`src/rtl/sc_phase_pkg.sv`:
```
// Shared state encoding and config clamp helpers for the two-phase SC clock generator.
// Pure types and functions, no latency or flow control of its own.
package sc_phase_pkg;

  typedef enum logic [2:0] {
    ST_IDLE,
    ST_PH1,
    ST_GAP12,
    ST_PH2,
    ST_GAP21
  } phase_state_t;

  localparam int unsigned MIN_GAP = 1;

  // phi1e must fall strictly before phi1, so a phase never gets shorter than early+1.
  function automatic int unsigned clamp_ph(input int unsigned value, input int unsigned early);
    return (value <= early) ? early + 1 : value;
  endfunction

endpackage

```
`src/rtl/sc_nonoverlap_ch.sv`:
```
// One channel's gate stage: masks the shared phase gates with the frame-latched enable.
// One register stage, no backpressure.
module sc_nonoverlap_ch (
  input  logic clk,
  input  logic rst,
  input  logic i_g_ph1,
  input  logic i_g_ph1e,
  input  logic i_g_ph2,
  input  logic i_ch_en,
  output logic o_phi1,
  output logic o_phi1e,
  output logic o_phi2
);

  logic r_phi1;
  logic r_phi1e;
  logic r_phi2;

  always_ff @(posedge clk) begin
    if (rst) begin
      r_phi1  <= 1'b0;
      r_phi1e <= 1'b0;
      r_phi2  <= 1'b0;
    end else begin
      r_phi1  <= i_g_ph1  & i_ch_en;
      r_phi1e <= i_g_ph1e & i_ch_en;
      r_phi2  <= i_g_ph2  & i_ch_en;
    end
  end

  assign o_phi1  = r_phi1;
  assign o_phi1e = r_phi1e;
  assign o_phi2  = r_phi2;

endmodule

```
`src/rtl/sc_phase_gen.sv`:
```
// Non-overlapping phi1/phi1e/phi2 generator; outputs registered from next-state, so PH1 entry shows one edge after en.
// Config is accepted only in IDLE or on the last GAP21 cycle; an offer at any other time simply waits.
module sc_phase_gen
  import sc_phase_pkg::*;
#(
  parameter int unsigned N_CH    = 2,
  parameter int unsigned CNT_W   = 8,
  parameter int unsigned DEF_PH  = 8,
  parameter int unsigned DEF_GAP = 2,
  parameter int unsigned EARLY   = 1
) (
  input  logic             clk,
  input  logic             rst,
  input  logic             en,
  input  logic             cfg_valid,
  output logic             cfg_ready,
  input  logic [CNT_W-1:0] cfg_ph,
  input  logic [CNT_W-1:0] cfg_gap,
  input  logic [N_CH-1:0]  ch_en,
  output logic [N_CH-1:0]  phi1,
  output logic [N_CH-1:0]  phi1e,
  output logic [N_CH-1:0]  phi2,
  output logic             frame_strobe,
  output logic             busy
);

  phase_state_t     r_state;
  phase_state_t     w_state_nxt;
  logic [CNT_W-1:0] r_cnt;
  logic [CNT_W-1:0] w_cnt_nxt;
  logic [CNT_W-1:0] r_ph;
  logic [CNT_W-1:0] r_gap;
  logic [N_CH-1:0]  r_ch_en;
  logic [N_CH-1:0]  w_ch_en_nxt;
  logic             r_cfg_ready;
  logic             r_frame_strobe;
  logic             r_busy;

  logic             w_accept;
  logic [CNT_W-1:0] w_ph_clamped;
  logic [CNT_W-1:0] w_gap_clamped;
  logic [CNT_W-1:0] w_ph_eff;
  logic [CNT_W-1:0] w_gap_eff;
  logic             w_enter_ph1;
  logic             w_g_ph1;
  logic             w_g_ph1e;
  logic             w_g_ph2;
  logic             w_cfg_ready_nxt;

  assign w_accept      = cfg_valid & r_cfg_ready;
  assign w_ph_clamped  = CNT_W'(clamp_ph(32'(cfg_ph), EARLY));
  assign w_gap_clamped = (cfg_gap == '0) ? CNT_W'(MIN_GAP) : cfg_gap;
  // An accept coinciding with PH1 entry must already govern that frame's counter loads.
  assign w_ph_eff      = w_accept ? w_ph_clamped  : r_ph;
  assign w_gap_eff     = w_accept ? w_gap_clamped : r_gap;

  always_comb begin
    w_state_nxt = r_state;
    w_cnt_nxt   = r_cnt;
    case (r_state)
      ST_IDLE: begin
        w_cnt_nxt = '0;
        if (en) begin
          w_state_nxt = ST_PH1;
          w_cnt_nxt   = w_ph_eff - CNT_W'(1);
        end
      end
      ST_PH1: begin
        if (r_cnt == '0) begin
          w_state_nxt = ST_GAP12;
          w_cnt_nxt   = w_gap_eff - CNT_W'(1);
        end else begin
          w_cnt_nxt = r_cnt - CNT_W'(1);
        end
      end
      ST_GAP12: begin
        if (r_cnt == '0) begin
          w_state_nxt = ST_PH2;
          w_cnt_nxt   = w_ph_eff - CNT_W'(1);
        end else begin
          w_cnt_nxt = r_cnt - CNT_W'(1);
        end
      end
      ST_PH2: begin
        if (r_cnt == '0) begin
          w_state_nxt = ST_GAP21;
          w_cnt_nxt   = w_gap_eff - CNT_W'(1);
        end else begin
          w_cnt_nxt = r_cnt - CNT_W'(1);
        end
      end
      ST_GAP21: begin
        if (r_cnt == '0) begin
          if (en) begin
            w_state_nxt = ST_PH1;
            w_cnt_nxt   = w_ph_eff - CNT_W'(1);
          end else begin
            w_state_nxt = ST_IDLE;
            w_cnt_nxt   = '0;
          end
        end else begin
          w_cnt_nxt = r_cnt - CNT_W'(1);
        end
      end
      default: begin
        w_state_nxt = ST_IDLE;
        w_cnt_nxt   = '0;
      end
    endcase
  end

  // Gates are decoded from the next state/count so the output flops line up with the state flop.
  assign w_enter_ph1     = (w_state_nxt == ST_PH1) && (r_state != ST_PH1);
  assign w_g_ph1         = (w_state_nxt == ST_PH1);
  assign w_g_ph1e        = (w_state_nxt == ST_PH1) && (w_cnt_nxt >= CNT_W'(EARLY));
  assign w_g_ph2         = (w_state_nxt == ST_PH2);
  assign w_cfg_ready_nxt = (w_state_nxt == ST_IDLE) ||
                           ((w_state_nxt == ST_GAP21) && (w_cnt_nxt == '0));
  assign w_ch_en_nxt     = w_enter_ph1 ? ch_en : r_ch_en;

  always_ff @(posedge clk) begin
    if (rst) begin
      r_state        <= ST_IDLE;
      r_cnt          <= '0;
      r_ph           <= CNT_W'(DEF_PH);
      r_gap          <= CNT_W'(DEF_GAP);
      r_ch_en        <= '0;
      r_cfg_ready    <= 1'b1;
      r_frame_strobe <= 1'b0;
      r_busy         <= 1'b0;
    end else begin
      r_state        <= w_state_nxt;
      r_cnt          <= w_cnt_nxt;
      if (w_accept) begin
        r_ph  <= w_ph_clamped;
        r_gap <= w_gap_clamped;
      end
      r_ch_en        <= w_ch_en_nxt;
      r_cfg_ready    <= w_cfg_ready_nxt;
      r_frame_strobe <= w_enter_ph1;
      r_busy         <= (w_state_nxt != ST_IDLE);
    end
  end

  for (genvar gi = 0; gi < N_CH; gi++) begin : g_ch
    sc_nonoverlap_ch u_ch (
      .clk     (clk),
      .rst     (rst),
      .i_g_ph1 (w_g_ph1),
      .i_g_ph1e(w_g_ph1e),
      .i_g_ph2 (w_g_ph2),
      .i_ch_en (w_ch_en_nxt[gi]),
      .o_phi1  (phi1[gi]),
      .o_phi1e (phi1e[gi]),
      .o_phi2  (phi2[gi])
    );
  end

  assign cfg_ready    = r_cfg_ready;
  assign frame_strobe = r_frame_strobe;
  assign busy         = r_busy;

endmodule

```
`config.mk`:
```
export PLATFORM = asap7
export DESIGN_NAME = sc_phase_gen
export DESIGN_NICKNAME = d
export VERILOG_FILES = /design/src/rtl/sc_phase_pkg.sv /design/src/rtl/sc_nonoverlap_ch.sv /design/src/rtl/sc_phase_gen.sv
export SDC_FILE = /design/constraint.sdc
export NUM_CORES = 1
export LEC_CHECK = 0
export BUFFER_PORTS_ARGS = -buffer_cell BUFx4_ASAP7_75t_R
export CAP_MARGIN = 10
export CORE_ASPECT_RATIO = 0.9
export CORE_UTILIZATION = 59
export CORNER = BC
export CTS_BUF_LIST = BUFx8_ASAP7_75t_R BUFx16f_ASAP7_75t_R
export CTS_CLUSTER_SIZE = 25
export DETAILED_ROUTE_END_ITERATION = 8
export PLACE_DENSITY = 0.81
export RECOVER_POWER = 50
export SLEW_MARGIN = 20
export SYNTH_ARGS = -nofsm -noshare
export SYNTH_HDL_FRONTEND = slang
export SYNTH_SLANG_ARGS = --single-unit
export TNS_END_PERCENT = 10
```
`constraint.sdc`:
```
# times in ps, capacitances in fF
create_clock -name clk -period 300 [get_ports clk]
set_input_delay 45 -clock clk [delete_from_list [all_inputs] [get_ports clk]]
set_output_delay 45 -clock clk [all_outputs]
set_load 10 [all_outputs]
```
==> run summary, run 1 <==
For flop-to-flop paths, the worst setup slack is 34 ps. The total of buffers placed on input and output ports is 30. The tools report the quantity of gates resized following cts as 0. The M4 usage in global routing was 0.0267; the sequential area share after synthesis was 0.326. The tools report the number of warnings reported in the yosys synthesis log as 1.

Between clock sinks in the finished design, the worst skew comes to 2.13 ps. The area growth from synthesis to layout is 12.7%, and the global routing M2 resource utilization is 0.191. The critical path runs through a total of 9 cells. For the global router's overall resource usage, the log shows 0.0840. The worst hold path terminates at r_gap[2].

The final clock period utilization by the worst path is 0.887. The detailed router finished its first iteration with 32 violations. In the routed design, unresolved DRC markers number 0.

The clock net in this run drives a total of 38 sinks. The post-layout minimum cycle time is 266 ps. Synthesis handed over a netlist of 270 instances. The slowest stage of the critical path is the DFFHQNx1_ASAP7_75t_R cell.

The global-route M3 utilization came out at 0.160. The hold path startpoint is rst. In this run the power density over the cells is 29200 nW/um2. For the starting density of the core, the log shows 0.610.

The number of cells on the worst reg-to-reg path is 9. The remaining antenna violation count was 0. By startpoint and endpoint, the worst setup path is classified as reg -> reg. Critical register-to-register path endpoint: g_ch[0].u_ch.o_phi1e.

The number of nets handed over by synthesis was 292. The run gives 20.6 ps as the setup slack at placement. After detailed routing, the total wire length is 598 um.

The proportion of layout cells with a drive suffix above 1 works out to 0.365. The run finished with clean final reports. The worst hold path depth is 2. In this run the mean area of a mapped cell was 0.126 um2. The reported max-cap violation count came out at 0.

The critical path goes through INVx2, NAND2x1, BUFx2, AO21x1, XNOR2x2, OA222x2, NAND3x1, OR4x1, OA21x2. The clock tree buffer depth was 2; the worst relative slew slack was 0.729. The detailed router placed 2399 vias in this run. The number of buffer and inverter stages on the critical path is 2. The analysis attributes to cell leakage a power of 24.0 nW. The worst hold path class was in -> reg. Clock latency on the worst-skew pair, taken at its later pin, is 37 ps. At the worst endpoint, the required time is 333 ps. The vertical die dimension is 9.20 um, and the maximum fanout count along the critical path is 13. Peak-usage layer in the global routing report: M2. Entering global routing, the biggest net connects 20 pins.

The number of global-route vias before repair came out at 2308. The worst path meets setup with 33.9 ps of slack. The area of the die is 92.0 um2. Dividing the detail-routed wire length by the instance count gives 1.73 um. The count of hold-fix buffers inserted at cts came out at 0. Setup repair after global routing left no endpoint under its margin. At the pin with the least slew margin, the transition time is 86.6 ps. Setup violations remaining at the end of the flow were counted as 0.

The startpoint identified for the worst register-to-register timing path is cfg_ready. The logs give 55.7 um2 for the core footprint and 0 for the leftover overflow at the end of global routing. Nature of the critical path endpoint: a register. The fraction of registers with async set/reset works out to 0. The tools report the detailed-routing iteration count for the pre-antenna-repair pass as 4. After legalization and detailed placement, the total HPWL measured 470 um. Using the TritonRoute via totals, the vias-per-cell ratio works out to 6.95.

The final hold violation count is 0, and the number of setup buffers added after CTS is 0. The upper clock frequency limit is 3.76 GHz. In the final timing run, aggregate negative setup slack is 0 ps.

For the first-pass GRT wire length, the log shows 1.00 mm. Delay contributed by the slowest stage of the critical path: 42 ps. TritonCTS built the clock tree. Number of distinct library cells after synthesis: 41. The tree is rooted in a BUFx8_ASAP7_75t_R. The most instantiated flip-flop cell in the synthesis netlist is DFFHQNx1_ASAP7_75t_R.

The congestion estimate from routability-driven global placement came to 0.548. The number of top-level pins was 31; the die boundary width was 10.0 um. After clock tree synthesis, the clock-pin slew on the worst setup and hold paths is 12 ps. After floorplanning, the core was divided into 26 placement rows. The H-tree was split into 2 levels. The logs give 0 for the number of slew-limit violations in the final report and 314 for the final layout net count.

The number of storage elements in the synthesis netlist was 38. Data arrives at the worst endpoint at 299 ps. Kind of start point of the critical path: a register. The family with the most delay on the worst path is compound AO/OA/AOI/OAI gates. The area of the mapped netlist was 34.0 um2; the worst ir drop on vdd was 6260 uV.

The number of antenna diodes in the final layout is 0. Clock tree synthesis inserted a total of 5 buffers.
==> state kept, by name, indices dropped and copies added (netlist names) <==
register           cells
r_state                3
busy                   1
r_gap                  8
g_ch.u_ch.o_phi1       2
r_cnt                  8
cfg_ready              1
r_ph                   8
g_ch.u_ch.o_phi2       2
r_ch_en                2
frame_strobe           1
g_ch.u_ch.o_phi1e      2
==> final cells by class <==
class / count / area (um2)
inverter: 30 / 1.43
timing repair buffer: 35 / 3.21
clock inverter: 1 / 0.0583
multi-input combinational: 182 / 19.6
fill: 303 / 17.4
clock buffer: 7 / 1.37
tap: 52 / 1.52
sequential: 38 / 11.1
==> per-layer routing <==
layer | up-vias | wire [um]
M7 | - | 0
M6 | 0 | 0
M5 | 0 | 24
M4 | 27 | 58
M3 | 141 | 282
M2 | 1269 | 233
M1 | 962 | -
==> stage by stage <==
step | cells | hold slack, ps | total power (W) | cell area (um2) | utilization
after global routing | 345 | 35.9 | 0.00115 | 38.3 | 0.687
after floorplan | 270 | 44.5 | 0.000889 | 34.0 | -
after global placement | 337 | 47.7 | 0.000942 | 37.2 | 0.668
final | 345 | 34.9 | 0.00112 | 38.3 | 0.687
after CTS | 345 | 35.1 | 0.00113 | 38.7 | 0.694
after detailed placement | 337 | 48.3 | 0.000946 | 37.2 | 0.668
==> kinds of logic after synthesis <==
logic type,after synthesis,synth area share
XOR/XNOR,16,0.0760
AND/OR/NAND/NOR,101,0.277
flip-flops,38,0.326
buffers and inverters,50,0.0940
AO/OA/AOI/OAI,65,0.227
==> cells in the mapped netlist, types with 4 or more instances <==
cell	n	area [um2]
AND2x2_ASAP7_75t_R	16	1.40
NOR2x1_ASAP7_75t_R	21	1.84
BUFx2_ASAP7_75t_R	13	0.948
OR4x1_ASAP7_75t_R	6	0.612
OR3x1_ASAP7_75t_R	6	0.525
XNOR2x2_ASAP7_75t_R	13	2.08
AND3x1_ASAP7_75t_R	19	1.66
DFFHQNx1_ASAP7_75t_R	38	11.1
OA211x2_ASAP7_75t_R	6	0.700
AOI21x1_ASAP7_75t_R	6	0.700
NAND2x1_ASAP7_75t_R	15	1.31
INVx1_ASAP7_75t_R	28	1.22
OA21x2_ASAP7_75t_R	12	1.22
AND4x1_ASAP7_75t_R	5	0.510
AO21x1_ASAP7_75t_R	18	1.57
AOI22x1_ASAP7_75t_R	4	0.583
==> worst max path at each step <==
stage	start	end	slack (ps)
floorplan	cfg_valid	g_ch[0].u_ch.o_phi1e	49
global placement	cfg_ph[7]	g_ch[0].u_ch.o_phi1e	23
detailed placement	cfg_ph[7]	g_ch[1].u_ch.o_phi1e	21
CTS	cfg_ready	cfg_ready	39
global route	cfg_ready	cfg_ready	27
finish	cfg_ready	g_ch[0].u_ch.o_phi1e	34
==> cell usage in the layout (no fill, tap or decap), types with 4 or more instances in the layout <==
cell / count
AND2x2_ASAP7_75t_R: 17
AND3x1_ASAP7_75t_R: 19
AND4x1_ASAP7_75t_R: 5
AO21x1_ASAP7_75t_R: 18
AOI21x1_ASAP7_75t_R: 6
AOI22x1_ASAP7_75t_R: 4
BUFx2_ASAP7_75t_R: 12
BUFx4_ASAP7_75t_R: 22
BUFx8_ASAP7_75t_R: 6
DFFHQNx1_ASAP7_75t_R: 38
INVx1_ASAP7_75t_R: 28
NAND2x1_ASAP7_75t_R: 15
NOR2x1_ASAP7_75t_R: 21
OA211x2_ASAP7_75t_R: 6
OA21x2_ASAP7_75t_R: 12
OR3x1_ASAP7_75t_R: 6
OR4x1_ASAP7_75t_R: 6
XNOR2x2_ASAP7_75t_R: 13
==> report_power, final <==
part	total [W]	switching, W	internal, W
combinational	0.000618	0.000339	0.000279
sequential	0.000309	0.0000320	0.000277
clock	0.000192	0.0000702	0.000121
total	0.00112	0.000441	0.000677
Power figures use the tool's default switching activity.
==> run 2: changes to the inputs <==
CORE_UTILIZATION = 63   (was 59)
PLACE_DENSITY = 0.86   (was 0.81)
clock period = 330 ps   (was 300 ps; I/O delays follow)
==> run summary, run 2 (synthesis gave the netlist of run 1 again) <==
The flow ran to the end, and the final reports show no timing, DRC or antenna violations. Number of slew-limit violations in the final report: 0 (unchanged). The endpoint arrival time on the critical path was 310 ps (+11 ps); the estimated wirelength of the detail-placed design was 470 um (+0.15%). The remaining antenna violation count was 0 (unchanged). The tools report the count of hold-fix buffers inserted at cts as 0 (unchanged). The run gives 0.170 (about the same) as the share of total power in the clock network. The logs give 0 (unchanged) for the number of setup buffers added after CTS and 0 (unchanged) for the leftover overflow at the end of global routing. The net switching power was 0.000404 W (-8.4%). The detailed-routing iteration count for the pre-antenna-repair pass came out at 3 (-1).

Final total negative setup slack: 0 ps (unchanged). The tools report the upper clock frequency limit as 3.52 GHz (-6.4%). The worst hold path depth works out to 2 (unchanged). The number of vias per cell after detailed routing is 7.18 (+3.3%), and the final worst slack is 45.8 ps (+11.9 ps). For the cell row count, the log shows 25 (-3.8%). Walking the worst path, the cells encountered are INVx2, NAND2x1, BUFx2, AO22x1, OA21x2, OA222x2, NAND3x1, OR4x1, OAI21x1. The critical register-to-register path endpoint was cfg_ready.

The proportion of layout cells with a drive suffix above 1 is 0.359 (-0.00657). For the post-route DRC violation count, the log shows 0 (unchanged). The maximum fanout count along the critical path was 19 (+6). The run gives 0 (unchanged) as the reported max-cap violation count. The worst-case register-to-register setup slack came out at 46 ps (+12 ps). The first-pass GRT wire length is 991 um (-1.0%), and the clock latency on the worst-skew pair is 37 ps (about the same). The switching share of power works out to 0.398 (+0.00379). The required arrival time at the worst endpoint was 356 ps (+23 ps). The startpoint identified for the worst hold timing path is rst. Number of levels in the clock H-tree: 2 (unchanged). The quantity of gates resized following cts came out at 0 (unchanged).

The wire length on M2 came out at 235 um (+0.86%). The tools report the total inserted antenna cells as 0 (unchanged). The clock skew after layout was 2.33 ps (+0.195 ps); the delay contributed by the slowest stage of the critical path was 43 ps (about the same). The cell depth of the worst flop-to-flop path is 9 (unchanged), and the largest net degree at the start of global routing is 20 (unchanged). The tools report the area of the die as 87.3 um2 (-5.0%). The worst ir drop on vdd was 6880 uV (+10%).

The cell sitting at the root of the clock tree is a BUFx8_ASAP7_75t_R. The run gives 38 (unchanged) as the total number of clock tree sinks. Setup repair after global routing left no endpoint under its margin.

The cell with the biggest individual delay on the critical path is NAND2x1_ASAP7_75t_R. The largest registers in the layout are r_cnt: 8 flops, r_gap: 8 flops, r_ph: 8 flops. The worst setup path is of the reg -> reg kind.

The final weighted congestion in routability-driven placement is 0.547 (-0.18%), and the die boundary width is 9.74 um (-2.6%). The post-layout minimum cycle time came out at 284 ps (+18.1 ps). The total chip power was 0.00102 W (-9.2%); the worst relative slew slack was 0.747 (+0.0172).

The vertical die dimension was 8.97 um (-2.5%); the final standard cell utilization of the core was 0.735 (+0.0473). STA classifies the critical path startpoint as a register. The number of cells in the finished layout apart from fillers was 340 (-1.4%); the total of buffers placed on input and output ports was 30 (unchanged).

The logs give 2 (unchanged) for the clock tree buffer depth and 607 um (+1.5%) for the routed wire length. The global router's overall resource usage is 0.0890 (+0.00500), and the core footprint is 51.8 um2 (-7.1%). The clock-pin slew reported for the worst setup and hold paths after clock tree synthesis works out to 13 ps (about the same). Number of top-level pins: 31 (unchanged). The final clock period utilization by the worst path is 0.861 (-0.0258), and the M3 layer wire length in the routed design is 287 um (+1.8%). For the internal power consumption, the log shows 0.000611 W (-9.8%).

Number of CTS-inserted buffers: 5 (unchanged). The initial detailed-routing violation count is 11 (-66%). The amount of wire on M4 after detailed routing came out at 55 um (-5.2%).

TritonCTS built the clock tree. In this run the worst hold path is classified as in -> reg. Relative to the synthesized area, the layout overhead comes to 11.9%. The worst hold path terminates at r_gap[2].

Wire length per cell after detailed routing: 1.79 um (+3.0%). The logs give 2191 (-5.1%) for the number of global-route vias before repair and 0 (unchanged) for the setup violation total in the final timing report. Nature of the critical path endpoint: a register.

The combinational share of power came out at 0.553 (about the same). The library cells used most frequently in the layout, excluding fill and tap cells, are DFFHQNx1_ASAP7_75t_R (38), INVx1_ASAP7_75t_R (28), BUFx4_ASAP7_75t_R (22). The total number of vias is 2442 (+1.8%). The slew at the pin closest to its max-slew limit was 81.1 ps (-5.51 ps). The filler cell count in the final layout is 279 (-7.9%).

The tools report the final hold violation count as 0 (unchanged). Total placed cells including tap cells: 332 (-1.5%). The ratio of total power to cell area works out to 26700 nW/um2 (-8.6%).

The most frequent standard cell in the layout excluding fill and tap cells is DFFHQNx1_ASAP7_75t_R. The run gives 0.656 (+0.0467) as the starting density of the core. The worst flop-to-flop path startpoint is cfg_ready. The static leakage is 23.8 nW (-0.62%), and the setup slack at placement is 45.1 ps (+24.5 ps). The final layout net count was 311 (-0.96%). The share of total power in sequential cells was 0.277 (about the same).
==> run 2: changes by cell type in the layout (fill, tap and decap cells not counted), sizes merged <==
cell,before,now
BUF,42,39
==> run 2: critical path, delay by kind of cell (launching register included) <==
| kind | cells | cell delay (ps) |
|---|---|---|
| buf+inv | 2 | 53 |
| simple gates | 3 | 86 |
| flops | 1 | 42 |
| compound gates | 4 | 83 |
==> run 2: power by group through the flow <==
stage                     registers, W  logic [W]  clock network, W
after global placement        0.000286   0.000562                 0
after floorplan               0.000283   0.000526                 0
after CTS                     0.000281   0.000571          0.000173
final                         0.000281   0.000562          0.000173
after detailed placement      0.000286   0.000567                 0
after global routing          0.000284   0.000579          0.000178
==> run 2: metrics by stage <==
stage          instance area [um2]  hold WS (ps)
6_report                      38.0          38.8
5_1_grt                       38.0          40.3
3_3_place_gp                  36.9          48.2
2_1_floorplan                 34.0          44.5
3_5_place_dp                  36.9          48.0
4_1_cts                       38.3          39.4
==> run 2: area by class of cell <==
cell class / instances / area (um2) / area share
multi-input cells: 182 / 19.6 / 0.516
flip-flops and latches: 38 / 11.1 / 0.291
repair buffers: 32 / 2.99 / 0.0786
well taps: 50 / 1.46 / 0.0383
inverters: 30 / 1.43 / 0.0376
clock buffers: 7 / 1.37 / 0.0360
clock inverters: 1 / 0.0583 / 0.00153
==> run 2: per-layer routing <==
layer | GRT usage | up-vias | share of wire
M7 | 0 | - | 0
M6 | 0 | 0 | 0
M5 | 0.0337 | 0 | 0.048
M4 | 0.0252 | 30 | 0.091
M3 | 0.174 | 151 | 0.47
M2 | 0.199 | 1305 | 0.39
M1 | - | 956 | -
==> run 2: how the worst max path moves through the flow <==
stage                     cells past startpoint                   end       from  slack, ps
final                                         9             cfg_ready  cfg_ready         46
after detailed placement                      9  g_ch[0].u_ch.o_phi1e  cfg_ph[7]         45
after global placement                        9  g_ch[1].u_ch.o_phi1e  cfg_ph[7]         48
after CTS                                     8             cfg_ready  cfg_ready         55
after floorplan                               9  g_ch[0].u_ch.o_phi1e  cfg_valid         75
after global routing                          9             cfg_ready  cfg_ready         41
==> run 3: changes to the inputs <==
REMOVE_ABC_BUFFERS = 1   (was unset)
==> run summary, run 3 (synthesis gave the netlist of run 1 again) <==
The area growth from synthesis to layout was 12.0% (about the same). Ratio of total power to cell area: 26600 nW/um2 (-0.37%). Setup repair after global routing left no endpoint under its margin. The number of vias per cell after detailed routing was 7.05 (-1.9%); the starting density of the core was 0.656 (unchanged). The worst setup path is of the reg -> reg kind. The logs give 5910 uV (-14%) for the worst ir drop on vdd and 41.3 ps (-3.88 ps) for the setup slack at placement. The tools report the clock root buffer master as BUFx8_ASAP7_75t_R. Most frequent standard cell in the layout excluding fill and tap cells: DFFHQNx1_ASAP7_75t_R.

The cell row count is 25 (unchanged). Initial detailed-routing violation count: 54 (+43). Total chip power: 0.00101 W (-0.33%).

The number of top-level pins was 31 (unchanged). The largest net degree at the start of global routing came out at 20 (unchanged). The routed wire length is 607 um (unchanged). For the clock latency on the worst-skew pair, the log shows 36 ps (about the same). The detailed-routing iteration count for the pre-antenna-repair pass is 3 (unchanged).

The min-delay analysis places its worst path in the category in -> reg. The number of setup buffers added after CTS is 0 (unchanged), and the worst relative slew slack is 0.735 (-0.0112). The tools report the endpoint arrival time on the critical path as 315 ps (+5 ps). Post-route DRC violation count: 0 (unchanged). The logs give 0 (unchanged) for the leftover overflow at the end of global routing and 48 ps (+2 ps) for the worst-case register-to-register setup slack. The maximum fanout count along the critical path is 19 (unchanged). The die boundary width works out to 9.74 um (unchanged). The tools report the first-pass GRT wire length as 988 um (-0.30%).

The tools report the core footprint as 51.8 um2 (unchanged). The count of hold-fix buffers inserted at cts is 0 (unchanged), and the final layout net count is 311 (unchanged). The remaining antenna violation count is 0 (unchanged), and the final total negative setup slack is 0 ps (unchanged). The total inserted antenna cells is 0 (unchanged), and the final standard cell utilization of the core is 0.735 (about the same). Leaving out fill and tap cells, the most frequent cells in the layout are DFFHQNx1_ASAP7_75t_R (38), INVx1_ASAP7_75t_R (28), BUFx4_ASAP7_75t_R (22). The total of buffers placed on input and output ports came out at 30 (unchanged). The estimated wirelength of the detail-placed design was 462 um (-1.8%). The clock-pin slew reported for the worst setup and hold paths after clock tree synthesis is 12 ps (about the same). TritonCTS built the clock tree. The number of levels in the clock H-tree was 2 (unchanged). The proportion of layout cells with a drive suffix above 1 works out to 0.359 (unchanged). The run gives 2220 (+1.3%) as the number of global-route vias before repair.

The tools report the filler cell count in the final layout as 277 (-0.72%). The setup violation total in the final timing report is 0 (unchanged), and the total number of vias is 2396 (-1.9%). The final cell area excluding filler cells was 38.0 um2 (about the same); the cell depth of the worst flop-to-flop path was 8 (-1). The flow ran to the end, and the final reports show no timing, DRC or antenna violations. Nature of the critical path endpoint: a register.

For the number of CTS-inserted buffers, the log shows 5 (unchanged). The vertical die dimension is 8.97 um (unchanged). The required arrival time at the worst endpoint is 363 ps (+7 ps).

The area of the die was 87.3 um2 (unchanged). The upper clock frequency limit was 3.55 GHz (+0.84%). The tools report the footprint of the flip-flops and latches as 11.1 um2 (unchanged). The critical path ends at g_ch[1].u_ch.o_phi1e. The endpoint identified for the worst register-to-register timing path is g_ch[1].u_ch.o_phi1e. The logs give 36.9 um2 (unchanged) for the total placed instance area and 0 (unchanged) for the final hold violation count.

The source of the critical timing path is cfg_ready. The wire length per cell after detailed routing was 1.79 um (unchanged); the slew at the pin closest to its max-slew limit was 84.7 ps (+3.60 ps). The footprint of the multi-input gates is 19.6 um2 (unchanged).

The final clock period utilization by the worst path came out at 0.854 (-0.00718). The logs give 0.0892 (+0.000203) for the global router's overall resource usage and 0 (unchanged) for the quantity of gates resized following cts. For the total number of clock tree sinks, the log shows 38 (unchanged).

The final weighted congestion in routability-driven placement was 0.575 (+5.0%). Clock tree buffer depth: 2 (unchanged). The reported max-cap violation count was 0 (unchanged). The number of slew-limit violations in the final report was 0 (unchanged); the static leakage was 23.9 nW (+0.13%). In the final layout, the registers with the most flip-flops are r_cnt: 8 flops, r_gap: 8 flops, r_ph: 8 flops. The tools report the final worst slack as 48.2 ps (+2.37 ps). The kind of start point of the critical path was a register. The post-layout minimum cycle time was 282 ps (-2.37 ps).

The worst flop-to-flop path startpoint was cfg_ready. The clock skew after layout was 1.66 ps (-0.669 ps).
## run 3: final cells by class
class / count / share of cell area
clock buffers: 7 / 0.0360
clock inverters: 1 / 0.00153
inverters: 30 / 0.0376
multi-input cells: 182 / 0.516
flip-flops and latches: 38 / 0.291
well taps: 50 / 0.0383
repair buffers: 32 / 0.0790
## run 3: critical path: stages, from the launching register on
cell and delay [ps]:
DFFHQNx1_ASAP7_75t_R 42, INVx2_ASAP7_75t_R 23, NAND2x1_ASAP7_75t_R 47, AO22x2_ASAP7_75t_R 37, AND3x1_ASAP7_75t_R 22, XNOR2x2_ASAP7_75t_R 25, AO221x1_ASAP7_75t_R 24, OR4x1_ASAP7_75t_R 35
OA21x2_ASAP7_75t_R 19
## run 3: where the power goes
part	internal, W	leakage [nW]	total, W	switching [W]
registers	0.000252	6.10	0.000281	0.0000294
clock network	0.000110	1.27	0.000173	0.0000626
logic	0.000249	16.5	0.000558	0.000309
total	0.000611	23.9	0.00101	0.000401
## run 3: how the worst min path moves through the flow
stage	start	slack [ps]	to	cells past startpoint
floorplan	rst	44	r_gap[2]	1
global placement	r_ph[7]	48	r_ph[7]	2
detailed placement	r_ph[7]	47	r_ph[7]	2
CTS	rst	39	r_gap[2]	2
global route	rst	40	r_gap[2]	2
finish	rst	40	r_gap[2]	2
## run 3: per-layer routing
layer / global-route usage / wire [um] / up-vias
M1: - / - / 955
M2: 0.197 / 230 / 1250
M3: 0.182 / 292 / 168
M4: 0.0252 / 64 / 23
M5: 0.0272 / 19 / 0
M6: 0 / 0 / 0
M7: 0 / 0 / -
## run 3: through the flow
step           hold WS (ps)  instances
4_1_cts                38.9        340
3_5_place_dp           47.2        332
6_report               40.3        340
3_3_place_gp           47.6        332
2_1_floorplan          44.2        250
5_1_grt                40.1        340
